## config.mk

```make
export PLATFORM = ihp-sg13g2
export DESIGN_NAME = wb_to_vmemem_bridge
export DESIGN_NICKNAME = d
export VERILOG_FILES = /design/src/rtl/wb_to_vmemem_pkg.sv /design/src/rtl/wb_to_vmemem_timeout_ctr.sv /design/src/rtl/wb_to_vmemem_bridge.sv
export SDC_FILE = /design/constraint.sdc
export NUM_CORES = 1
export LEC_CHECK = 0
export BUFFER_PORTS_ARGS = -buffer_cell sg13g2_buf_2
export CORE_ASPECT_RATIO = 0.6
export CORE_MARGIN = 24
export CORE_UTILIZATION = 40
export CTS_BUF_LIST = sg13g2_buf_8 sg13g2_buf_16
export CTS_CLUSTER_DIAMETER = 60
export DETAILED_ROUTE_END_ITERATION = 7
export PLACE_DENSITY = 0.63
export SKIP_LAST_GASP = 1
export SLEW_MARGIN = 20
export SYNTH_ARGS = -nofsm -noshare
export SYNTH_HDL_FRONTEND = slang
export SYNTH_SLANG_ARGS = --single-unit
```

## constraint.sdc

```tcl
create_clock -name clk -period 1.4 [get_ports clk]
set_input_delay 0.21 -clock clk [delete_from_list [all_inputs] [get_ports clk]]
set_output_delay 0.21 -clock clk [all_outputs]
set_load 0.01 [all_outputs]
```

## src/rtl/wb_to_vmemem_pkg.sv

```systemverilog
// -----------------------------------------------------------------------------
// wb_to_vmemem_pkg
// Shared definitions for the Wishbone-to-VME-memory bridge:
//   state_t : bridge FSM states (IDLE / ISSUE / WAIT)
//   DATA_W  : data path width of both the Wishbone and memory sides
//   clog2   : ceiling log2, used to size the Done timeout counter
// -----------------------------------------------------------------------------
package wb_to_vmemem_pkg;

    localparam int DATA_W = 32;

    typedef enum logic [1:0] {
        IDLE  = 2'd0,
        ISSUE = 2'd1,
        WAIT  = 2'd2
    } state_t;

    // Ceiling log2; clog2(1) = 0, clog2(2) = 1, clog2(256) = 8.
    function automatic int clog2(input int value);
        int r;
        r = 0;
        while ((1 << r) < value) begin
            r = r + 1;
        end
        return r;
    endfunction

endpackage

```

## src/rtl/wb_to_vmemem_timeout_ctr.sv

```systemverilog
// -----------------------------------------------------------------------------
// vmemem_timeout_ctr
// Saturating cycle counter used by the bridge to give up on a missing Done.
// Only instantiated when WB_TO_VMEMEM_TIMEOUT_EN is defined.
//
// Ports:
//   clk        in   clock, rising edge
//   rst_n      in   synchronous active-low reset
//   i_clear    in   force the counter to 0
//   i_enable   in   count one cycle (saturates at TIMEOUT)
//   o_expired  out  the counter reaches (or sits at) TIMEOUT on this edge
// -----------------------------------------------------------------------------
module vmemem_timeout_ctr
    import wb_to_vmemem_pkg::*;
#(
    parameter int TIMEOUT = 255
) (
    input  logic clk,
    input  logic rst_n,
    input  logic i_clear,
    input  logic i_enable,
    output logic o_expired
);

    localparam int CNT_W = clog2(TIMEOUT + 1);

    logic [CNT_W-1:0] r_cnt;

    always_ff @(posedge clk) begin
        if (!rst_n || i_clear) begin
            r_cnt <= '0;
        end else if (i_enable && (r_cnt != CNT_W'(TIMEOUT))) begin
            r_cnt <= r_cnt + 1'b1;
        end
    end

    // Look-ahead: flagging one count early lets the FSM act on the same edge
    // at which the counter would become TIMEOUT.
    assign o_expired = i_enable && (r_cnt >= CNT_W'(TIMEOUT - 1));

endmodule

```

## src/rtl/wb_to_vmemem_bridge.sv

```systemverilog
// -----------------------------------------------------------------------------
// wb_to_vmemem_bridge
// Pipelined Wishbone B4 slave that turns each accepted request into a single
// one-cycle RdMem/WrMem strobe on a VME-style register-block memory port, waits
// for the matching Done and answers Wishbone with ack (or err on timeout).
// One transaction outstanding; Wishbone is stalled while busy.
//
// Optional feature macro: WB_TO_VMEMEM_TIMEOUT_EN
//   defined   : give up after TIMEOUT cycles without Done, return wb err
//   undefined : wait for Done indefinitely, o_wb_err tied low
//
// Ports:
//   clk, rst_n          clock / synchronous active-low reset
//   i_wb_cyc/stb/we     Wishbone cycle, strobe, write enable
//   i_wb_adr            byte address (word address = i_wb_adr[ADDR_W-1:2])
//   i_wb_sel            byte selects (not forwarded; always full-word)
//   i_wb_dat/o_wb_dat   write / read data
//   o_wb_ack/o_wb_err   one-cycle completion / error
//   o_wb_stall          not ready for a new request
//   o_mem_addr          word address, held from issue until next accept
//   o_mem_wr_data       write data, held like o_mem_addr
//   o_mem_rd/o_mem_wr   one-cycle read / write strobes
//   i_mem_rd_data       read data, valid with i_mem_rd_done
//   i_mem_rd_done/i_mem_wr_done  completion from the memory side
// -----------------------------------------------------------------------------
module wb_to_vmemem_bridge
    import wb_to_vmemem_pkg::*;
#(
    parameter int ADDR_W  = 8,
    parameter int TIMEOUT = 255
) (
    input  logic              clk,
    input  logic              rst_n,
    input  logic              i_wb_cyc,
    input  logic              i_wb_stb,
    input  logic              i_wb_we,
    input  logic [ADDR_W-1:0] i_wb_adr,
    input  logic [3:0]        i_wb_sel,
    input  logic [DATA_W-1:0] i_wb_dat,
    output logic [DATA_W-1:0] o_wb_dat,
    output logic              o_wb_ack,
    output logic              o_wb_err,
    output logic              o_wb_stall,
    output logic [ADDR_W-3:0] o_mem_addr,
    output logic [DATA_W-1:0] o_mem_wr_data,
    output logic              o_mem_rd,
    output logic              o_mem_wr,
    input  logic [DATA_W-1:0] i_mem_rd_data,
    input  logic              i_mem_rd_done,
    input  logic              i_mem_wr_done
);

    state_t            r_state;
    state_t            w_state_next;
    logic              r_we;
    logic [ADDR_W-3:0] r_addr;
    logic [DATA_W-1:0] r_wr_data;
    logic [DATA_W-1:0] r_rd_data;
    logic              r_abort;
    logic              r_ack;
    logic              r_err;

    logic              w_accept;
    logic              w_done;
    logic              w_expired;
    logic              w_aborted;
    logic              w_complete;
    logic              w_timeout;

    // No accept while ack/err is on the bus: the stall covers that cycle too.
    assign w_accept  = (r_state == IDLE) && i_wb_cyc && i_wb_stb && !r_ack && !r_err;

    // Only the Done matching the issued direction completes the transaction.
    assign w_done    = r_we ? i_mem_wr_done : i_mem_rd_done;

    // Dropping cyc on the completing cycle itself also suppresses the response.
    assign w_aborted = r_abort || !i_wb_cyc;

    always_comb begin
        w_state_next = r_state;
        w_complete   = 1'b0;
        w_timeout    = 1'b0;
        case (r_state)
            IDLE: begin
                if (w_accept) begin
                    w_state_next = ISSUE;
                end
            end
            ISSUE: begin
                // Zero-latency slave: Done alongside the strobe completes now.
                if (w_done) begin
                    w_complete   = 1'b1;
                    w_state_next = IDLE;
                end else begin
                    w_state_next = WAIT;
                end
            end
            WAIT: begin
                // Done wins over a timeout expiring on the same edge.
                if (w_done) begin
                    w_complete   = 1'b1;
                    w_state_next = IDLE;
                end else if (w_expired) begin
                    w_timeout    = 1'b1;
                    w_state_next = IDLE;
                end
            end
            default: begin
                w_state_next = IDLE;
            end
        endcase
    end

    always_ff @(posedge clk) begin
        if (!rst_n) begin
            r_state   <= IDLE;
            r_we      <= 1'b0;
            r_addr    <= '0;
            r_wr_data <= '0;
            r_rd_data <= '0;
            r_abort   <= 1'b0;
            r_ack     <= 1'b0;
        end else begin
            r_state <= w_state_next;
            r_ack   <= w_complete && !w_aborted;

            if (w_accept) begin
                r_we      <= i_wb_we;
                r_addr    <= i_wb_adr[ADDR_W-1:2];
                r_wr_data <= i_wb_dat;
            end

            if (w_complete && !w_aborted && !r_we) begin
                r_rd_data <= i_mem_rd_data;
            end

            if (w_state_next == IDLE) begin
                r_abort <= 1'b0;
            end else if ((r_state != IDLE) && !i_wb_cyc) begin
                r_abort <= 1'b1;
            end
        end
    end

`ifdef WB_TO_VMEMEM_TIMEOUT_EN
    logic w_ctr_clear;
    logic w_ctr_enable;

    // Counting starts in the ISSUE cycle and restarts on every return to IDLE.
    assign w_ctr_clear  = (r_state == IDLE);
    assign w_ctr_enable = (r_state != IDLE);

    vmemem_timeout_ctr #(
        .TIMEOUT (TIMEOUT)
    ) u_timeout_ctr (
        .clk       (clk),
        .rst_n     (rst_n),
        .i_clear   (w_ctr_clear),
        .i_enable  (w_ctr_enable),
        .o_expired (w_expired)
    );

    always_ff @(posedge clk) begin
        if (!rst_n) begin
            r_err <= 1'b0;
        end else begin
            r_err <= w_timeout && !w_aborted;
        end
    end

    logic w_unused;
    assign w_unused = ^{i_wb_sel, i_wb_adr[1:0]};
`else
    assign w_expired = 1'b0;
    assign r_err     = 1'b0;

    logic w_unused;
    assign w_unused = ^{i_wb_sel, i_wb_adr[1:0], w_timeout, 16'(TIMEOUT)};
`endif

    assign o_wb_dat      = r_rd_data;
    assign o_wb_ack      = r_ack;
    assign o_wb_err      = r_err;
    assign o_wb_stall    = (r_state != IDLE) || r_ack || r_err;
    assign o_mem_addr    = r_addr;
    assign o_mem_wr_data = r_wr_data;
    assign o_mem_rd      = (r_state == ISSUE) && !r_we;
    assign o_mem_wr      = (r_state == ISSUE) && r_we;

endmodule
```

[After elaboration in Yosys (flattened, before gate mapping)]
Index checks and enable logic that the tools add are counted.
Word-level totals
  flip-flop bits (word level): 75
  bits of input ports: 83
  output and inout bits: 75
  logic and storage cells: 36
Cells by class
  equal/unequal tests: 2
  muxes and demuxes: 7
  bitwise logic cells: 1
  reductions and logical operators: 19
Operator list (number)
  $logic_and 1x1->1: 8
  $mux 2: 3
  $pmux 2 s3: 1
  $logic_not 1->1: 4
  $logic_not 2->1: 2
  $reduce_or 2->1: 2
  $mux 1: 3
  $eq 2x1->1 const B: 1
  $eq 2x2->1 const B: 1
  $logic_or 1x1->1: 2
  $reduce_bool 2->1: 1
  $not 1->1: 1

[Longest topological paths before layout]
Gate-level depths: netlist of run 1.
  depth in word-level cells: 8
  gate-level depth with buffers: 6

[Worst setup path before layout of run 1]
No wires, ideal clock.
  kind: reg2reg
  start: register r_state[1]
  end: register r_rd_data[10], in the netlist o_wb_dat[10]
  library setup time: 0.122 ns
  arrival: 0.871 ns
  required time: 1.278 ns
  slack: 0.407 ns
  stages on the path, launching flop included: 6
  buffers on the path: 2
  clock period less this slack: 0.993 ns
  cells stage by stage: dfrbpq_1 -> xor2_1 -> and4_1 -> buf_8 -> buf_16 -> mux2_1
Between the ends
  longest elaborated chain between the ends: 5
  elaborated cells on any way between the ends: 6
  classes of those cells: 2 x eq/ne; 1 x mux; 3 x reduce/logical
Ends and longest elaborated chain
  start: declaration: line wb_to_vmemem_bridge.sv:53  | state_t r_state;
  start signal: assignment: line wb_to_vmemem_bridge.sv:124  | r_state <= w_state_next;
  $eq 2x1->1 / $eq 2x2->1 (equally long branches): line wb_to_vmemem_bridge.sv:83  | case (r_state)
  $reduce_or 2->1 (no line) *
  $mux 1 *
  $logic_and 1x1->1 * (2 in series): line wb_to_vmemem_bridge.sv:133  | if (w_complete && !w_aborted && !r_we) begin
  end signal: assignment: line wb_to_vmemem_bridge.sv:134  | r_rd_data <= i_mem_rd_data;
  end: declaration: line wb_to_vmemem_bridge.sv:58  | logic [DATA_W-1:0] r_rd_data;
Every way passes the cells marked *; elsewhere a longest branch is shown, timed or not.
A chain may end at the register's enable or synchronous reset.

[Final worst setup path of run 1]
  start: register r_state[1]
  end: register r_rd_data[9], in the netlist o_wb_dat[9]
Same word-level chain as after synthesis.

==> results.yml, run 1 <==
floorplanning:
  die_width_um: 218
  fp.dieH_um: 150
  floorplan.core_area_mm2: 0.0167
  floorplan.die_area_mm2: 0.0327
  initial_utilization: 0.415
  floorplan.io_pins: 158
  n_tap_cell: 0
  rows: 26
clock_network:
  number_of_clock_sinks: 75
  clk_latency_ns: 0.29
  post-cts-setup-buffer-count: 0
  clock_pin_transition_on_the_worst_setup_and_hold_timing_paths_ns: 0.03
  clk_root_buffer_cell: "sg13g2_buf_8"
  cts_hold_buf: 0
  tritoncts: "built"
  ctsHtreeMaxLevel: 4
  ctsResizeCount: 0
  tritoncts.num_buffers: 17
  cts-root-to-sink-buffers: 2
yosys:
  synth_ff_type: "sg13g2_dfrbpq_1"
  synth.avg_cell_area_um2: 20.5
  synth_largest_type_area_fraction: 0.530
  multiplexer_share_of_the_synthesized_area: 0.189
  synth_comb_area_leader: "simple AND/OR/NAND/NOR gates"
  yosys.area_share.xor_xnor: 0.00209
  syn_area_mm2: 0.00693
  ys_top_cells_by_area: "sg13g2_dfrbpq_1 53%, sg13g2_and2_1 18%, sg13g2_mux2_1 18%, sg13g2_buf_16 3.3%, sg13g2_buf_1 1.5%"
  synth_unique_cells: 24
  synth.cells.most_frequent: "141 x sg13g2_and2_1, 75 x sg13g2_dfrbpq_1, 70 x sg13g2_mux2_1, 14 x sg13g2_buf_1, 7 x sg13g2_inv_1"
  ys_seq_elements: 75
  share_of_the_yosys_chip_area_belonging_to_registers: 0.530
  share_of_the_synthesized_area_in_compound_gates_ao_oa_aoi_oai: 0.00340
  synth_most_common_cell: "sg13g2_and2_1"
  synth-simple-area-share: 0.203
  post_synth_inst_count: 339
  synth_area_leader_cell: "sg13g2_dfrbpq_1"
  yosys_warnings: 1
placement:
  placement_stage_worst_setup_slack_ns: 0.201
  detailedPlacementHpwl_mm: 12.4
  routabilityCongestion: 0.574
  placed_cells_incl_taps: 577
  buffer_ports.inserted: 150
  post_dp_cell_area_mm2: 0.00873
timing:
  pins_over_their_fanout_limit: 1
  finalCriticalPeriod_ns: 1.21
  setup_total_negative_slack_ns: 0
  rsz0062_at_grt: "no"
  setup_ws_ns: 0.194
  period_share: 0.861
  worst_pin_slew_ns: 0.205
  final-hold-violation-count: 0
  maxSlewHeadroom: 0.918
  slew_viol_final: 0
  timing.clock.skew_ns: 0.00512
  clock.fmax_mhz: 829
  setup_viol: 0
drt:
  detailedRoute.firstIterationViolations: 122
  post-route-drc-count: 0
  routedWlPerCell_um: 25.0
  1st_pass_router_iterations: 4
  drt_wl_total_mm: 15.0
  route.antenna.remaining_nets: 0
  post_drt_via_cell_ratio: 4.72
  num_vias: 2830
power:
  clock_power_share: 0.415
  power_frac_seq: 0.517
  power_leakage_nw: 519
  internal_power_mw: 4.94
  power.density_mw_per_mm2: 614
  net-switching-power_uw: 904
  power_switching_share: 0.155
  ir_worst_vdd_uv: 20000
  combinationalPowerShare: 0.068
setup_path:
  crit_buf_inv: 2
  crit_path_cell_trace: "xor2_1, and4_1, buf_8, buf_2, mux2_1"
  max_stage_delay_ns: 0.23
  slowest_stage: "sg13g2_dfrbpq_1"
  critical_path.startpoint_type: "flop"
  critPathKind: "reg2reg"
  crit_family: "buffers and inverters"
  critPathMaxFanout: 8
  critPathRequiredTime_ns: 1.57
  critPathArrivalTime_ns: 1.37
  critPathCaptureType: "flop"
min_path:
  holdCritPathClass: "in2reg"
cells_and_area:
  area_used_by_multi_input_combinational_logic_mm2: 0.00276
  layout-drive-gt1-share: 0.295
  filler_cell_count: 904
  layout.area.seq_mm2: 0.00367
  utilization_of_the_core_after_routing: 0.569
  nNetsFinal: 679
  finish.instance_area_mm2: 0.00950
  final_cells: 599
  diodes: 0
  area.growth.synth_to_final_pct: 37.1
global_routing:
  grt_util_all_layers: 0.0631
  grt_max_degree: 17
  antenna_found_initial: 0
  grt_first_pass_wirelength_mm: 22.3
  grt_pass1_vias: 3146
  overflow: 0
job:
  drv.max_cap_violation_count: 0
outcome:
  run_status: "finished with violations"
  violations_in_the_final_reports: "max-fanout violations"
final timing paths:
kind / cells after the start / from / slack [ns] / endpoint
setup / recovery: 5 / r_state[1] / 0.19 / o_wb_dat[9]
hold / removal: 3 / i_wb_stb / 0.12 / r_state[0]
setup reg to reg: 5 / r_state[1] / 0.19 / o_wb_dat[9]
hold reg to reg: 1 / r_abort / 0.30 / o_wb_ack
area by class of cell:
class                   instances  area share
clock buffers                  17      0.0788
clock inverters                 5     0.00286
inverters                       7     0.00401
multi-input cells             229       0.290
flip-flops and latches         75       0.387
tie cells                      76      0.0580
repair buffers                190       0.180
flip-flops by register name, summed over array words and instances (netlist names):
signal	count
o_mem_addr	6
o_wb_ack	1
r_state	2
o_mem_wr_data	32
o_wb_dat	32
r_we	1
r_abort	1
worst reg2reg max path, stage by stage (launching register included):
cell	delay, ns
sg13g2_dfrbpq_1	0.23
sg13g2_xor2_1	0.19
sg13g2_and4_1	0.22
sg13g2_buf_8	0.10
sg13g2_buf_2	0.15
sg13g2_mux2_1	0.19
cell usage in the layout (no fill, tap or decap):
cell type / count
sg13g2_nand2b_1: 1
sg13g2_buf_1: 33
sg13g2_buf_8: 4
sg13g2_nor3_1: 2
sg13g2_mux2_2: 2
sg13g2_buf_2: 154
sg13g2_nor2_1: 3
sg13g2_xor2_1: 1
sg13g2_buf_16: 16
sg13g2_and3_1: 1
sg13g2_inv_1: 12
sg13g2_nand3_1: 1
sg13g2_and2_1: 141
sg13g2_o21ai_1: 1
sg13g2_dfrbpq_1: 75
sg13g2_nand2_1: 1
sg13g2_tielo: 1
sg13g2_mux2_1: 70
sg13g2_tiehi: 75
sg13g2_and4_1: 1
sg13g2_nor3_2: 1
sg13g2_a221oi_1: 1
sg13g2_nor2b_1: 1
sg13g2_nor4_1: 1
stage by stage:
step | hold WS (ns) | power [mW]
floorplan | 0.252 | 3.29
global placement | 0.284 | 3.44
detailed placement | 0.289 | 3.44
CTS | 0.110 | 5.89
global route | 0.127 | 6.04
finish | 0.120 | 5.84
cells by family (layout without fill, tap and decap cells):
| group | count (synthesis) | after routing |
|---|---|---|
| DFF | 75 | 75 |
| buffers and inverters | 33 | 219 |
| other | 2 | 76 |
| xor gates and xnor gates | 1 | 1 |
| muxes | 72 | 72 |
| and+or+nand+nor | 154 | 154 |
| AOI/OAI and AO/OA | 2 | 2 |
power groups by stage:
| stage | clock network, mW | logic [mW] | registers (mW) |
|---|---|---|---|
| 3_3_place_gp | 0 | 0.393 | 3.04 |
| 2_1_floorplan | 0 | 0.239 | 3.05 |
| 5_1_grt | 2.57 | 0.443 | 3.03 |
| 4_1_cts | 2.47 | 0.401 | 3.02 |
| 3_5_place_dp | 0 | 0.398 | 3.05 |
| 6_report | 2.42 | 0.398 | 3.02 |
metal layers:
metal | track usage | wire length (um) | up-vias
Metal4 | 0 | 136 | 0
Metal3 | 0.109 | 7150 | 32
Metal2 | 0.148 | 7700 | 1203
Metal5 | 0 | 0 | -
Metal1 | - | - | 1595
(Power assumes the default switching activity.)
==> inputs of run 2 (changes only) <==
Settings changed: RECOVER_POWER from default to 25.
==> results.yml, run 2 (same netlist as run 1, synthesis figures left out) <==
outcome:
  run_status: "finished with violations"
  violations_in_the_final_reports: "max-fanout violations"
timing:
  timing.clock.skew_ns: 0.00475
  pins_over_their_fanout_limit: 1
  worst_pin_slew_ns: 0.203
  setup_viol: 0
  hold_slack_ns: 0.123
  period_share: 0.862
  finalCriticalPeriod_ns: 1.21
  final-hold-violation-count: 0
  setup_ws_ns: 0.193
  maxSlewHeadroom: 0.919
  slew_viol_final: 0
  clock.fmax_mhz: 828
  rsz0062_at_grt: "no"
  setup_total_negative_slack_ns: 0
setup_path:
  crit_family: "buffers and inverters"
  critical_path.startpoint_type: "flop"
  critPathMaxFanout: 8
  critPathRequiredTime_ns: 1.57
  critPathArrivalTime_ns: 1.37
  crit_path_cell_trace: "xor2_1, and4_1, buf_8, buf_2, mux2_1"
  r2r_setup_slack_ns: 0.19
  crit_buf_inv: 2
  slowest_stage: "sg13g2_dfrbpq_1"
  critPathCaptureType: "flop"
  max_stage_delay_ns: 0.23
  critPathKind: "reg2reg"
clock_network:
  cts-root-to-sink-buffers: 2
  clk_latency_ns: 0.29
  clock_pin_transition_on_the_worst_setup_and_hold_timing_paths_ns: 0.03
  cts_hold_buf: 0
  tritoncts: "built"
  tritoncts.num_buffers: 17
  clk_root_buffer_cell: "sg13g2_buf_8"
  number_of_clock_sinks: 75
  ctsResizeCount: 0
  ctsHtreeMaxLevel: 4
  post-cts-setup-buffer-count: 0
global_routing:
  grt_util_all_layers: 0.0631
  grt_pass1_vias: 3146
  antenna_found_initial: 0
  grt_max_degree: 17
  grt_first_pass_wirelength_mm: 22.3
  overflow: 0
drt:
  num_vias: 2857
  1st_pass_router_iterations: 4
  detailroute.wirelength.metal3_mm: 7.13
  detailedRoute.firstIterationViolations: 122
  routedWlPerCell_um: 25.0
  drt_wl_total_mm: 15.0
  length_of_routed_metal4_wiring_um: 120
  post-route-drc-count: 0
  post_drt_via_cell_ratio: 4.77
  route.antenna.remaining_nets: 0
  wl_metal2_mm: 7.72
cells_and_area:
  diodes: 0
  area.growth.synth_to_final_pct: 36.2
  filler_cell_count: 920
  mostFrequentLayoutCells: "141 x sg13g2_and2_1, 120 x sg13g2_buf_2, 75 x sg13g2_dfrbpq_1, 75 x sg13g2_tiehi, 70 x sg13g2_mux2_1"
  layout_commonest_cell: "sg13g2_and2_1"
  nNetsFinal: 679
  layout-drive-gt1-share: 0.239
power:
  power.density_mw_per_mm2: 618
  power_frac_seq: 0.517
  internal_power_mw: 4.93
  net-switching-power_uw: 905
  ir_worst_vdd_uv: 20400
  power_leakage_nw: 518
  design_power_total_mw: 5.84
  power_switching_share: 0.155
  clock_power_share: 0.415
  combinationalPowerShare: 0.067
floorplanning:
  fp.dieH_um: 150
  die_width_um: 218
  n_tap_cell: 0
  floorplan.die_area_mm2: 0.0327
  initial_utilization: 0.415
  floorplan.core_area_mm2: 0.0167
  rows: 26
  floorplan.io_pins: 158
placement:
  placement_stage_worst_setup_slack_ns: 0.201
  detailedPlacementHpwl_mm: 12.4
  buffer_ports.inserted: 150
  routabilityCongestion: 0.574
job:
  drv.max_cap_violation_count: 0
min_path:
  holdCritPathClass: "in2reg"
==> run 2: cell types whose count changed in the layout (fill, tap and decap cells not counted) <==
cell          delta
sg13g2_buf_1    +34
sg13g2_buf_2    -34
==> run 2: cell type report <==
class	count	area [um2]	share of cell area
Tie cell	76	552	0.0584
Clock inverter	5	27.2	0.00288
Clock buffer	17	749	0.0794
Timing Repair Buffer	190	1650	0.174
Sequential cell	75	3670	0.389
Multi-Input combinational cell	229	2760	0.292
Inverter	7	38.1	0.00404
==> run 2: path summary, 6_finish.rpt <==
check / start / to / cells past startpoint
min reg2reg: r_abort / o_wb_ack / 1
min: i_wb_stb / r_state[0] / 3
max reg2reg: r_state[1] / o_wb_dat[9] / 5
max: r_state[1] / o_wb_dat[9] / 5
==> run 2: per-stage QoR <==
stage / utilization / cell area [um2] / cells
2_1_floorplan: - / 7470 / 413
3_3_place_gp: 0.523 / 8730 / 577
3_5_place_dp: 0.523 / 8730 / 577
4_1_cts: 0.569 / 9500 / 599
5_1_grt: 0.565 / 9440 / 599
6_report: 0.565 / 9440 / 599
==> run 2: power groups by stage <==
stage	registers, mW	logic (mW)	clock network (mW)
after floorplan	3.05	0.239	0
after global placement	3.04	0.393	0
after detailed placement	3.05	0.398	0
after CTS	3.02	0.401	2.47
after global routing	3.03	0.437	2.57
final	3.02	0.393	2.42
==> run 2: worst min-delay path, delay by kind of cell <==
kind                   cells  cell delay [ns]
buffers and inverters      1             0.06
AND/OR/NAND/NOR            2             0.10
==> run 2: routing by layer <==
metal	track usage	share of wire
Metal2	0.148	0.52
Metal3	0.109	0.48
Metal4	0	0.0080
Metal5	0	0
==> inputs of run 3 (changes only) <==
Settings changed: SETUP_SLACK_MARGIN from default to 0.4.
==> results.yml, run 3 (same netlist as run 1, synthesis figures left out) <==
setup_path:
  max_stage_delay_ns: 0.22
  worstRegToRegCells: 5
  slowest_stage: "sg13g2_and3_2"
  crit_buf_inv: 2
  crit_family: "simple AND/OR/NAND/NOR gates"
  critical_path.startpoint_type: "flop"
  critPathCaptureType: "flop"
  critPathKind: "reg2reg"
  r2r_setup_slack_ns: 0.33
  timing.rr.end: "o_mem_wr_data[0]"
  critical_path.most_common_cell: "sg13g2_buf_8"
  reg2reg_from: "r_state[1]"
  critPathRequiredTime_ns: 1.57
  crit_path_cell_trace: "nor3_1, and3_2, buf_8, buf_8, mux2_1"
  critPathMaxFanout: 7
  critPathArrivalTime_ns: 1.24
cells_and_area:
  area.growth.synth_to_final_pct: 41.5
  mostFrequentLayoutCells: "141 x sg13g2_and2_1, 117 x sg13g2_buf_2, 75 x sg13g2_tiehi"
  diodes: 0
  finish.instance_area_mm2: 0.00981
  layout_commonest_cell: "sg13g2_and2_1"
  layout-drive-gt1-share: 0.256
  nNetsFinal: 693
drt:
  detailroute.wirelength.metal3_mm: 7.16
  1st_pass_router_iterations: 4
  post-route-drc-count: 0
  routedWlPerCell_um: 24.8
  length_of_routed_metal4_wiring_um: 99
  detailedRoute.firstIterationViolations: 131
  wl_metal2_mm: 7.95
  num_vias: 2875
  drt_wl_total_mm: 15.2
  top_layer: "Metal4"
  post_drt_via_cell_ratio: 4.69
  route.antenna.remaining_nets: 0
placement:
  post_dp_cell_area_mm2: 0.00873
  detailedPlacementHpwl_mm: 12.4
  routabilityCongestion: 0.574
  buffer_ports.inserted: 150
timing:
  worst_pin_slew_ns: 0.170
  maxSlewHeadroom: 0.932
  pins_over_their_fanout_limit: 1
  setup_viol: 0
  slew_viol_final: 0
  clock.fmax_mhz: 939
  period_share: 0.761
  hold_slack_ns: 0.116
  setup_total_negative_slack_ns: 0
  rsz0062_at_grt: "yes"
  finalCriticalPeriod_ns: 1.07
  timing.clock.skew_ns: 0.00502
  final-hold-violation-count: 0
power:
  clock_power_share: 0.412
  power.density_mw_per_mm2: 599
  combinationalPowerShare: 0.074
  power_leakage_nw: 505
  ir_worst_vdd_uv: 20400
  design_power_total_mw: 5.87
  net-switching-power_uw: 907
  internal_power_mw: 4.97
  power_frac_seq: 0.514
  power_switching_share: 0.154
min_path:
  hold_path.startpoint: "i_wb_stb"
  holdCritPathClass: "in2reg"
  worst_hold_path_endpoint: "r_state[0]"
  cells_on_worst_hold_path: 3
outcome:
  run_status: "finished with violations"
  violations_in_the_final_reports: "max-fanout violations"
floorplanning:
  floorplan.io_pins: 158
  initial_utilization: 0.415
  floorplan.core_area_mm2: 0.0167
  fp.dieH_um: 150
  die_width_um: 218
  rows: 26
  floorplan.die_area_mm2: 0.0327
  n_tap_cell: 0
clock_network:
  clk_latency_ns: 0.29
  tritoncts.num_buffers: 17
  ctsHtreeMaxLevel: 4
  clk_root_buffer_cell: "sg13g2_buf_8"
  clock_pin_transition_on_the_worst_setup_and_hold_timing_paths_ns: 0.03
  cts-root-to-sink-buffers: 2
  tritoncts: "built"
  number_of_clock_sinks: 75
global_routing:
  grt_pass1_vias: 3163
  grt_util_all_layers: 0.0633
  grt_max_degree: 17
  overflow: 0
  antenna_found_initial: 0
  grt_first_pass_wirelength_mm: 22.4
job:
  drv.max_cap_violation_count: 0
## run 3: routing by layer
metal | GRT usage | vias up
Metal2 | 0.149 | 1228
Metal1 | - | 1626
Metal4 | 0 | 0
Metal5 | 0 | -
Metal3 | 0.109 | 21
## run 3: repair_timing
item / in CTS / in global routing
resized for setup: 23 / 16
endpoints found under the setup margin: 63 / 62
pin swaps: 4 / 3
hold buffers: 0 / 0
setup buffers: 3 / 11
## run 3: worst register-to-register path: stages, from the launching register on
cell	delay [ns]
sg13g2_dfrbpq_1	0.21
sg13g2_nor3_1	0.18
sg13g2_and3_2	0.22
sg13g2_buf_8	0.10
sg13g2_buf_8	0.09
sg13g2_mux2_1	0.15
## run 3: area by class of cell
cell class / instances / area, um2
clock buffers: 17 / 749
clock inverters: 5 / 27.2
fillers: 896 / 6890
inverters: 7 / 41.7
multi-input cells: 229 / 2760
flip-flops and latches: 75 / 3680
tie cells: 76 / 552
repair buffers: 204 / 2000
## run 3: how the worst max path moves through the flow
stage | from | to | slack, ns | depth (start not counted)
floorplan | r_state[1] | o_wb_dat[10] | 0.41 | 5
global placement | r_state[0] | o_mem_addr[2] | 0.23 | 5
detailed placement | r_state[0] | o_mem_wr_data[28] | 0.20 | 5
CTS | r_state[1] | o_mem_wr | 0.37 | 3
global route | r_state[1] | o_mem_wr_data[7] | 0.29 | 5
finish | r_state[1] | o_mem_wr_data[0] | 0.33 | 5
## run 3: stage by stage
step	instances	utilization	setup WS, ns
5_1_grt	613	0.587	0.286
2_1_floorplan	413	-	0.407
4_1_cts	602	0.577	0.373
6_report	613	0.587	0.335
3_5_place_dp	577	0.523	0.201
3_3_place_gp	577	0.523	0.226
## run 3: power groups by stage
| stage | Combinational (mW) | Clock, mW | Sequential [mW] |
|---|---|---|---|
| 3_5_place_dp | 0.398 | 0 | 3.05 |
| 3_3_place_gp | 0.393 | 0 | 3.04 |
| 2_1_floorplan | 0.239 | 0 | 3.05 |
| 4_1_cts | 0.414 | 2.47 | 3.02 |
| 5_1_grt | 0.480 | 2.57 | 3.03 |
| 6_report | 0.434 | 2.42 | 3.02 |
